===== config.mk =====
export PLATFORM = ihp-sg13g2
export DESIGN_NAME = fp_align_unpack_flat
export DESIGN_NICKNAME = d
export VERILOG_FILES = /design/src/rtl/fp_align_unpack_if.sv /design/src/rtl/fp_align_unpack.sv /design/src/flat_wrapper.sv
export SDC_FILE = /design/constraint.sdc
export NUM_CORES = 1
export LEC_CHECK = 0
export BUFFER_PORTS_ARGS = -buffer_cell sg13g2_buf_2
export CAP_MARGIN = 20
export CORE_MARGIN = 20
export CORE_UTILIZATION = 25
export CTS_CLUSTER_DIAMETER = 60
export DETAILED_ROUTE_END_ITERATION = 6
export PLACE_DENSITY_LB_ADDON = 0.3
export SLEW_MARGIN = 40
export SYNTH_ARGS = -nofsm -noshare
export SYNTH_HDL_FRONTEND = slang
export SYNTH_SLANG_ARGS = --single-unit
export TNS_END_PERCENT = 1

===== constraint.sdc =====
create_clock -name clk -period 7.4 [get_ports clk]
set_input_delay 1.11 -clock clk [delete_from_list [all_inputs] [get_ports clk]]
set_output_delay 1.11 -clock clk [all_outputs]
set_load 0.05 [all_outputs]

===== src/rtl/fp_align_unpack_if.sv =====
// fp_align_unpack_if: operand handshake and unpacked/aligned result bundle for the FP adder front end
interface fp_align_unpack_if;
  logic in_valid, in_ready;
  logic [31:0] A, B;
  logic out_valid, out_ready;
  logic alignedSign, carryOut, signA, signB;
  logic [7:0] exponentOut;
  logic [31:0] alignedResult;
  logic ANaN, BNaN, Ainf, Binf, Azero, Bzero;
  modport master(output in_valid, A, B, out_ready,
                 input in_ready, out_valid, alignedSign, exponentOut, alignedResult, carryOut,
                 signA, signB, ANaN, BNaN, Ainf, Binf, Azero, Bzero);
  modport slave(input in_valid, A, B, out_ready,
                output in_ready, out_valid, alignedSign, exponentOut, alignedResult, carryOut,
                signA, signB, ANaN, BNaN, Ainf, Binf, Azero, Bzero);
endinterface


===== src/rtl/fp_align_unpack.sv =====
// fp_align_unpack: unpack two singles, serially align the smaller significand with sticky jamming,
// then add/subtract magnitudes and hold the result until the normalize stage takes it
module fp_align_unpack #(
  parameter int MAX_SHIFT = 31
) (
  input logic clk,
  input logic reset,
  fp_align_unpack_if.slave bus
);
  localparam logic [2:0] S_IDLE = 3'd0, S_UNPACK = 3'd1, S_SHIFT = 3'd2, S_ADD = 3'd3, S_HOLD = 3'd4;
  logic [2:0] r_state;
  logic [31:0] r_a, r_b, r_sig_l, r_sig_s, r_res;
  logic [7:0] r_n, r_exp_l, r_expo;
  logic r_sign_l, r_sign_s, r_sign_a, r_sign_b, r_sign, r_carry;
  logic [5:0] r_flags;
  logic [7:0] w_exp_a, w_exp_b, w_eff_a, w_eff_b, w_d, w_n;
  logic [31:0] w_sig_a, w_sig_b;
  logic [5:0] w_flags;
  logic w_a_big;
  logic [32:0] w_sum, w_dif, w_res;
  assign w_exp_a = r_a[30:23];
  assign w_exp_b = r_b[30:23];
  assign w_eff_a = (w_exp_a == 8'd0) ? 8'd1 : w_exp_a;
  assign w_eff_b = (w_exp_b == 8'd0) ? 8'd1 : w_exp_b;
  assign w_sig_a = {|w_exp_a, r_a[22:0], 8'h00};
  assign w_sig_b = {|w_exp_b, r_b[22:0], 8'h00};
  assign w_flags = {&w_exp_a && |r_a[22:0], &w_exp_b && |r_b[22:0],
                    &w_exp_a && ~|r_a[22:0], &w_exp_b && ~|r_b[22:0],
                    ~|w_exp_a && ~|r_a[22:0], ~|w_exp_b && ~|r_b[22:0]};
  assign w_a_big = (w_eff_a > w_eff_b) || (w_eff_a == w_eff_b && w_sig_a >= w_sig_b);
  assign w_d = w_a_big ? w_eff_a - w_eff_b : w_eff_b - w_eff_a;
  // any special operand skips alignment; normalize resolves those cases
  assign w_n = (|w_flags) ? 8'd0 : (w_d > 8'(MAX_SHIFT)) ? 8'(MAX_SHIFT) : w_d;
  assign w_sum = {1'b0, r_sig_l} + {1'b0, r_sig_s};
  assign w_dif = {1'b0, r_sig_l - r_sig_s};
  assign w_res = (r_sign_l == r_sign_s) ? w_sum : w_dif;
  always_ff @(posedge clk or posedge reset) begin
    if (reset) begin
      r_state <= S_IDLE;
      r_a <= '0;
      r_b <= '0;
      r_sig_l <= '0;
      r_sig_s <= '0;
      r_res <= '0;
      r_n <= '0;
      r_exp_l <= '0;
      r_expo <= '0;
      r_sign_l <= 1'b0;
      r_sign_s <= 1'b0;
      r_sign_a <= 1'b0;
      r_sign_b <= 1'b0;
      r_sign <= 1'b0;
      r_carry <= 1'b0;
      r_flags <= '0;
    end else begin
      case (r_state)
        S_IDLE: if (bus.in_valid) begin
          r_a <= bus.A;
          r_b <= bus.B;
          r_state <= S_UNPACK;
        end
        S_UNPACK: begin
          r_flags <= w_flags;
          r_sign_a <= r_a[31];
          r_sign_b <= r_b[31];
          r_sign_l <= w_a_big ? r_a[31] : r_b[31];
          r_sign_s <= w_a_big ? r_b[31] : r_a[31];
          r_sig_l <= w_a_big ? w_sig_a : w_sig_b;
          r_sig_s <= w_a_big ? w_sig_b : w_sig_a;
          r_exp_l <= w_a_big ? w_eff_a : w_eff_b;
          r_n <= w_n;
          r_state <= (w_n != 8'd0) ? S_SHIFT : S_ADD;
        end
        S_SHIFT: begin
          r_sig_s <= {1'b0, r_sig_s[31:2], |r_sig_s[1:0]};
          r_n <= r_n - 8'd1;
          if (r_n == 8'd1) r_state <= S_ADD;
        end
        S_ADD: begin
          {r_carry, r_res} <= w_res;
          r_sign <= (r_sign_l != r_sign_s && w_dif == 33'd0) ? 1'b0 : r_sign_l;
          r_expo <= r_exp_l;
          r_state <= S_HOLD;
        end
        S_HOLD: if (bus.out_ready) r_state <= S_IDLE;
        default: r_state <= S_IDLE;
      endcase
    end
  end
  assign bus.in_ready = (r_state == S_IDLE);
  assign bus.out_valid = (r_state == S_HOLD);
  assign bus.alignedSign = r_sign;
  assign bus.exponentOut = r_expo;
  assign bus.alignedResult = r_res;
  assign bus.carryOut = r_carry;
  assign bus.signA = r_sign_a;
  assign bus.signB = r_sign_b;
  assign {bus.ANaN, bus.BNaN, bus.Ainf, bus.Binf, bus.Azero, bus.Bzero} = r_flags;
endmodule


===== src/flat_wrapper.sv =====
// flat-port wrapper written by rule: the top's interface ports become plain ports
module fp_align_unpack_flat 
#(
  parameter int MAX_SHIFT = 31
)
  (clk, reset, bus_in_valid, bus_A, bus_B, bus_out_ready, bus_in_ready, bus_out_valid, bus_alignedSign, bus_exponentOut, bus_alignedResult, bus_carryOut, bus_signA, bus_signB, bus_ANaN, bus_BNaN, bus_Ainf, bus_Binf, bus_Azero, bus_Bzero);
  fp_align_unpack_if bus_i ();
  input logic clk;
  input logic reset;
  input wire logic [$bits(bus_i.in_valid)-1:0] bus_in_valid;
  input wire logic [$bits(bus_i.A)-1:0] bus_A;
  input wire logic [$bits(bus_i.B)-1:0] bus_B;
  input wire logic [$bits(bus_i.out_ready)-1:0] bus_out_ready;
  output wire logic [$bits(bus_i.in_ready)-1:0] bus_in_ready;
  output wire logic [$bits(bus_i.out_valid)-1:0] bus_out_valid;
  output wire logic [$bits(bus_i.alignedSign)-1:0] bus_alignedSign;
  output wire logic [$bits(bus_i.exponentOut)-1:0] bus_exponentOut;
  output wire logic [$bits(bus_i.alignedResult)-1:0] bus_alignedResult;
  output wire logic [$bits(bus_i.carryOut)-1:0] bus_carryOut;
  output wire logic [$bits(bus_i.signA)-1:0] bus_signA;
  output wire logic [$bits(bus_i.signB)-1:0] bus_signB;
  output wire logic [$bits(bus_i.ANaN)-1:0] bus_ANaN;
  output wire logic [$bits(bus_i.BNaN)-1:0] bus_BNaN;
  output wire logic [$bits(bus_i.Ainf)-1:0] bus_Ainf;
  output wire logic [$bits(bus_i.Binf)-1:0] bus_Binf;
  output wire logic [$bits(bus_i.Azero)-1:0] bus_Azero;
  output wire logic [$bits(bus_i.Bzero)-1:0] bus_Bzero;
  assign bus_i.in_valid = bus_in_valid;
  assign bus_i.A = bus_A;
  assign bus_i.B = bus_B;
  assign bus_i.out_ready = bus_out_ready;
  assign bus_in_ready = bus_i.in_ready;
  assign bus_out_valid = bus_i.out_valid;
  assign bus_alignedSign = bus_i.alignedSign;
  assign bus_exponentOut = bus_i.exponentOut;
  assign bus_alignedResult = bus_i.alignedResult;
  assign bus_carryOut = bus_i.carryOut;
  assign bus_signA = bus_i.signA;
  assign bus_signB = bus_i.signB;
  assign bus_ANaN = bus_i.ANaN;
  assign bus_BNaN = bus_i.BNaN;
  assign bus_Ainf = bus_i.Ainf;
  assign bus_Binf = bus_i.Binf;
  assign bus_Azero = bus_i.Azero;
  assign bus_Bzero = bus_i.Bzero;
  fp_align_unpack #(.MAX_SHIFT(MAX_SHIFT)) u_core (.clk(clk), .reset(reset), .bus(bus_i));
endmodule

==> results.sh, run 1 <==
export IMPL_skew_ps=6.21
export IMPL_cts_sinks=191
export IMPL_holdBufCountCts=0
export IMPL_fmaxAchievable_mhz=339
export IMPL_wl_metal4_mm=1.22
export IMPL_via_per_inst=6.60
export IMPL_synth_nets=1590
export IMPL_synth_top_area_cell="dfrbpq_1"
export IMPL_ys_seq_area_frac=0.403
export IMPL_syn_to_final_growth_pct=12.0
export IMPL_dpl_worst_slack_ps=4330
export IMPL_netlist_area_um2=23200
export IMPL_die_area_um2=119000
export IMPL_wl_mm=53.0
export IMPL_grt_pass1_vias=11200
export IMPL_die_w_um=345
export IMPL_port_buffers=119
export IMPL_start_util=0.255
export IMPL_multi_input_area_um2=12100
export IMPL_clk_latency_ps=300
export IMPL_cp_slowest_cell="dfrbpq_1"
export IMPL_gp_congestion=0.504
export IMPL_ios=120
export IMPL_synth_seq_cells=191
export IMPL_cap_violations=0
export IMPL_cts_max_level=5
export IMPL_violations="max-fanout violations"
export IMPL_path_max_fanout=8
export IMPL_drc=0
export IMPL_taps=0
export IMPL_period_share=0.398
export IMPL_clkTransAtPathRegs_ps=20
export IMPL_max_slew_margin=0.817
export IMPL_overflow=0
export IMPL_grt_start_max_net_pins=17
export IMPL_root_buffer="buf_16"
export IMPL_regArea_um2=9360
export IMPL_cts_tree="done"
export IMPL_critPathKind="reg -> reg"
export IMPL_drv_fanout=1
export IMPL_ys_flop_type="dfrbpq_1"
export IMPL_antenna_cells=0
export IMPL_vias=10900
export IMPL_fill_cells=6134
export IMPL_grt_first_pass_wirelength_mm=79.5
export IMPL_path_cells="nor4_2, nand4_1, or2_1, a221oi_1, a21o_2, nand4_1, and2_1, buf_1, buf_1, buf_1, mux2_2, xor2_1, nand4_1, a221oi_1"
export IMPL_cp_start_kind="flop"
export IMPL_nets=1724
export IMPL_status="finished with violations"
export IMPL_rows=79
export IMPL_wl_metal2_mm=25.2
export IMPL_wl_per_cell_um=32.0
export IMPL_dr_wl_metal3_mm=26.7
export IMPL_hpwl_mm=43.0
export IMPL_slew_viol_final=0
export IMPL_cp_num_buf_inv=3
export IMPL_ant_nets=0
export IMPL_slowest_delay_ps=270
export IMPL_setup_slack_ps=4450
export IMPL_grt_usage=0.0580
export IMPL_critical_path_arrival_ps=3100
export IMPL_cts_buffer_depth=3
export IMPL_hold_viol_final=0
export IMPL_rsz0062_at_grt="false"
export IMPL_postSynthAreaPerCell_um2=15.2
export IMPL_synth_yosys_warnings=1
export IMPL_drive_above_1_share=0.111
export IMPL_drtIter0Drc=524
export IMPL_coreArea_um2=90900
export IMPL_cts_setup_buffers=0
export IMPL_antenna_found_initial=0
export IMPL_dr_pass1_iters=5
export IMPL_numCtsBuffers=49
export IMPL_path_delay_family="simple AND/OR/NAND/NOR gates"
export IMPL_dieHeight_um=345
export IMPL_setup_viol=0
export IMPL_synth_area_leaders="dfrbpq_1 (40%), mux2_1 (11%), o21ai_1 (5.7%)"
export IMPL_yosysUniqueCellTypes=39
export IMPL_tightest_slew_ps=459
export IMPL_hp_class="reg -> reg"
export IMPL_cts_resized_gates=0
export IMPL_top_layer="Metal5"
export IMPL_synth_common_cells="dfrbpq_1 (191), nand2_1 (156), o21ai_1 (145)"
export IMPL_tns_ps=0
export IMPL_worst_ep_required_time_ps=7550
export IMPL_synth_cells=1522
export IMPL_synth_most_common_cell="dfrbpq_1"
export IMPL_synth_top_area_frac=0.403
export IMPL_crit_path_end_kind="flop"
export IMPL_min_period_ps=2950
==> cell families after synthesis <==
kind of cell	Yosys count	synth area share
AOI/OAI and AO/OA	341	0.149
xor gates and xnor gates	77	0.0482
buffers and inverters	222	0.0763
DFF	191	0.403
muxes	147	0.116
and+or+nand+nor	544	0.207
==> worst register-to-register path, stage delays in order, from the launching register on <==
cell	delay, ps
dfrbpq_1	270
nor4_2	240
nand4_1	270
or2_1	190
a221oi_1	160
a21o_2	120
nand4_1	210
and2_1	190
buf_1	190
buf_1	190
buf_1	170
mux2_2	170
xor2_1	120
nand4_1	140
a221oi_1	180
==> final cells by class <==
cell class                      instances  share of cell area
Clock buffer                           49              0.0856
Multi-Input combinational cell       1109               0.465
Timing Repair Buffer                  242              0.0759
Sequential cell                       191               0.360
Inverter                               63              0.0133
Clock inverter                          1            0.000210
==> final timing paths <==
kind	from	to	slack, ps	depth (start not counted)
worst max-delay path	u_core.r_b[27]	u_core.r_state[0]	4450	14
worst min-delay path	u_core.bus.alignedResult[19]	u_core.bus.alignedResult[19]	280	2
worst max register to register	u_core.r_b[27]	u_core.r_state[0]	4450	14
worst min register to register	u_core.bus.alignedResult[19]	u_core.bus.alignedResult[19]	280	2
max in group asynchronous	reset	u_core.r_a[5]	4700	8
min in group asynchronous	reset	u_core.bus.alignedResult[29]	1200	2
==> metrics by stage <==
stage | util | area, µm² | std cells | hold WS, ps
3_3_place_gp | 0.261 | 23700 | 1605 | 274
5_1_grt | 0.286 | 26000 | 1655 | 290
6_report | 0.286 | 26000 | 1655 | 278
3_5_place_dp | 0.261 | 23700 | 1605 | 276
2_1_floorplan | - | 23200 | 1522 | 262
4_1_cts | 0.286 | 26000 | 1655 | 284
==> layer usage <==
layer   vias to the layer above  GRT usage
Metal1                     5680          -
Metal4                        4   0.000178
Metal3                      204      0.107
Metal2                     5035      0.127
Metal5                        -          0
==> registers in the layout (all words and copies together) (netlist names), 8 cells and up <==
name	flops
u_core.bus.exponentOut	8
u_core.r_b	32
u_core.bus.alignedResult	32
u_core.r_sig_l	24
u_core.r_sig_s	32
u_core.r_n	8
u_core.r_a	32
u_core.r_exp_l	8
==> cell usage in the layout (no fill, tap or decap), types with 32 or more instances in the layout <==
cell	netlist	final
dfrbpq_1	191	191
nand2_1	156	156
o21ai_1	145	145
mux2_1	142	142
buf_1	137	123
buf_2	6	119
nor2_1	98	98
a21oi_1	85	85
inv_1	61	62
a22oi_1	53	53
xnor2_1	51	51
buf_16	2	49
nor2b_1	47	47
nand2b_1	46	46
a221oi_1	32	32
Power of run 1 is left out: the tool's default activity adds up to more than one toggle a clock period on the data nets, which glitch-free logic cannot reach.
==> run 2, diff against run 1 <==
==> constraint.sdc (replaced) <==
create_clock -name clk -period 2.4 [get_ports clk]
set_input_delay 0.36 -clock clk [delete_from_list [all_inputs] [get_ports clk]]
set_output_delay 0.36 -clock clk [all_outputs]
set_load 0.05 [all_outputs]
==> run 2 against run 1 <==
Compared with the run above: the flow still finishes with violations (max-fanout violations); design area is 5.6% higher; global-route usage is 0.30 points higher; non-clock buffer count is 175 higher; worst hold slack worse by 23 ps; critical path depth is 9 higher; fmax is 26% higher; wire length is 5.4% higher; final cell count is 11% higher; first-iteration DRC count is 7.6% lower; sequential cell count stayed put; register-to-register slack worse by 4400 ps; via count is 5.2% higher; largest cell class unchanged.
==> results.sh, run 2 (synthesized netlist as in run 1, its figures left out) <==
export IMPL_tightest_slew_ps=389
export IMPL_cap_violations=0
export IMPL_rows=79
export IMPL_cts_tree="done"
export IMPL_antenna_cells=0
export IMPL_clk_latency_ps=300
export IMPL_grt_start_max_net_pins=17
export IMPL_syn_to_final_growth_pct=18.2
export IMPL_path_cells="buf_4, nand2b_1, a21oi_1, o21ai_1, buf_2, buf_1, buf_1, buf_1, buf_1, buf_1, buf_1, buf_1, buf_1, buf_1, buf_1, buf_1, a22oi_1, a21o_1, o21ai_1, o21ai_1, o21ai_1, xor2_1, o21ai_1"
export IMPL_holdBufCountCts=0
export IMPL_via_per_inst=6.28
export IMPL_final_cell_mix="buf_1 (268), dfrbpq_1 (191), nand2_1 (156)"
export IMPL_cts_sinks=191
export IMPL_cp_slowest_cell="dfrbpq_1"
export IMPL_final_common_cell="buf_1"
export IMPL_critical_path_arrival_ps=2510
export IMPL_crit_top_cell="buf_1"
export IMPL_port_buffers=119
export IMPL_worst_r2r_startpoint="u_core.r_sig_l[11]"
export IMPL_die_area_um2=119000
export IMPL_clkTransAtPathRegs_ps=20
export IMPL_skew_ps=10.4
export IMPL_root_buffer="buf_16"
export IMPL_vias=11500
export IMPL_cts_max_level=5
export IMPL_worst_ep_required_time_ps=2570
export IMPL_setup_viol=0
export IMPL_fill_cells=6111
export IMPL_grt_pass1_vias=12100
export IMPL_nets=1899
export IMPL_crit_path_end_kind="flop"
export IMPL_cp_start_kind="flop"
export IMPL_path_max_fanout=7
export IMPL_cts_buffer_depth=3
export IMPL_cp_num_buf_inv=13
export IMPL_wl_per_cell_um=30.5
export IMPL_crit_start="u_core.r_sig_l[11]"
export IMPL_die_w_um=345
export IMPL_drive_above_1_share=0.123
export IMPL_critPathKind="reg -> reg"
export IMPL_status="finished with violations"
export IMPL_fmaxAchievable_mhz=426
export IMPL_wl_mm=55.9
export IMPL_slowest_delay_ps=190
export IMPL_grt_usage=0.0610
export IMPL_slew_viol_final=0
export IMPL_ant_nets=0
export IMPL_dr_pass1_iters=5
export IMPL_grt_first_pass_wirelength_mm=83.8
export IMPL_dieHeight_um=345
export IMPL_hold_viol_final=0
export IMPL_antenna_found_initial=0
export IMPL_max_slew_margin=0.845
export IMPL_overflow=0
export IMPL_drv_fanout=1
export IMPL_ios=120
export IMPL_holdCritStartpoint="bus_A[23]"
export IMPL_hp_class="in -> reg"
export IMPL_min_period_ps=2350
export IMPL_period_share=0.977
export IMPL_dp_cells=1765
export IMPL_drtIter0Drc=484
export IMPL_taps=0
export IMPL_coreArea_um2=90900
export IMPL_hpwl_mm=46.1
export IMPL_drc=0
export IMPL_violations="max-fanout violations"
export IMPL_final_cells=1830
export IMPL_r2r_slack_ps=50
export IMPL_gp_congestion=0.507
export IMPL_numCtsBuffers=49
export IMPL_path_delay_family="buffers and inverters"
export IMPL_start_util=0.255
run 2: cell types whose count changed in the layout (fill, tap and decap cells not counted), sizes merged:
cell / delta
buf: +175
run 2: worst paths after layout:
path | to | cells past startpoint
hold / removal | u_core.r_a[23] | 2
setup / recovery | u_core.bus.alignedResult[15] | 23
max in group asynchronous | u_core.bus.alignedResult[16] | 5
min in group asynchronous | u_core.r_sig_s[22] | 3
setup reg to reg | u_core.bus.alignedResult[15] | 23
hold reg to reg | u_core.bus.alignedResult[10] | 2
run 2: cell type report:
| class | count | area [µm²] | area share |
|---|---|---|---|
| Clock buffer | 49 | 2220 | 0.0811 |
| Clock inverter | 1 | 5.44 | 0.000199 |
| Inverter | 63 | 348 | 0.0127 |
| Multi-Input combinational cell | 1109 | 12200 | 0.443 |
| Sequential cell | 191 | 9360 | 0.341 |
| Timing Repair Buffer | 417 | 3330 | 0.122 |
run 2: per-stage QoR:
step           TNS [ps]  area [µm²]   util  hold slack [ps]  setup slack [ps]
6_report              0       27400  0.302              254              54.8
3_3_place_gp      -17.7       25000  0.275              272             -17.7
2_1_floorplan         0       23200      -              262               186
5_1_grt            -152       27400  0.302              197              -116
4_1_cts               0       27200  0.299              193              4.32
3_5_place_dp          0       25000  0.275              276              11.6
run 2: timing repair:
action                                 CTS  global route
setup endpoints to repair                1            55
gates resized for setup                  0            18
setup buffers                            0            16
pin swaps                                1            14
endpoints found under the hold margin    0             0
run 2: layer usage:
metal / global-route usage / vias up / wire [µm]
Metal5: 0 / - / 17
Metal4: 0.000857 / 2 / 1390
Metal3: 0.111 / 230 / 27700
Metal2: 0.133 / 5235 / 26800
Metal1: - / 6029 / -
run 2: worst register-to-register path, stage by stage, from the launching register on:
cell,delay [ps]
dfrbpq_1,190
buf_4,110
nand2b_1,70
a21oi_1,90
o21ai_1,150
buf_2,130
buf_1,90
buf_1,70
buf_1,70
buf_1,70
buf_1,70
buf_1,80
buf_1,70
buf_1,70
buf_1,80
buf_1,80
buf_1,70
a22oi_1,60
a21o_1,150
o21ai_1,100
o21ai_1,60
o21ai_1,120
xor2_1,130
o21ai_1,60
Power of run 2 is left out for the same reason.
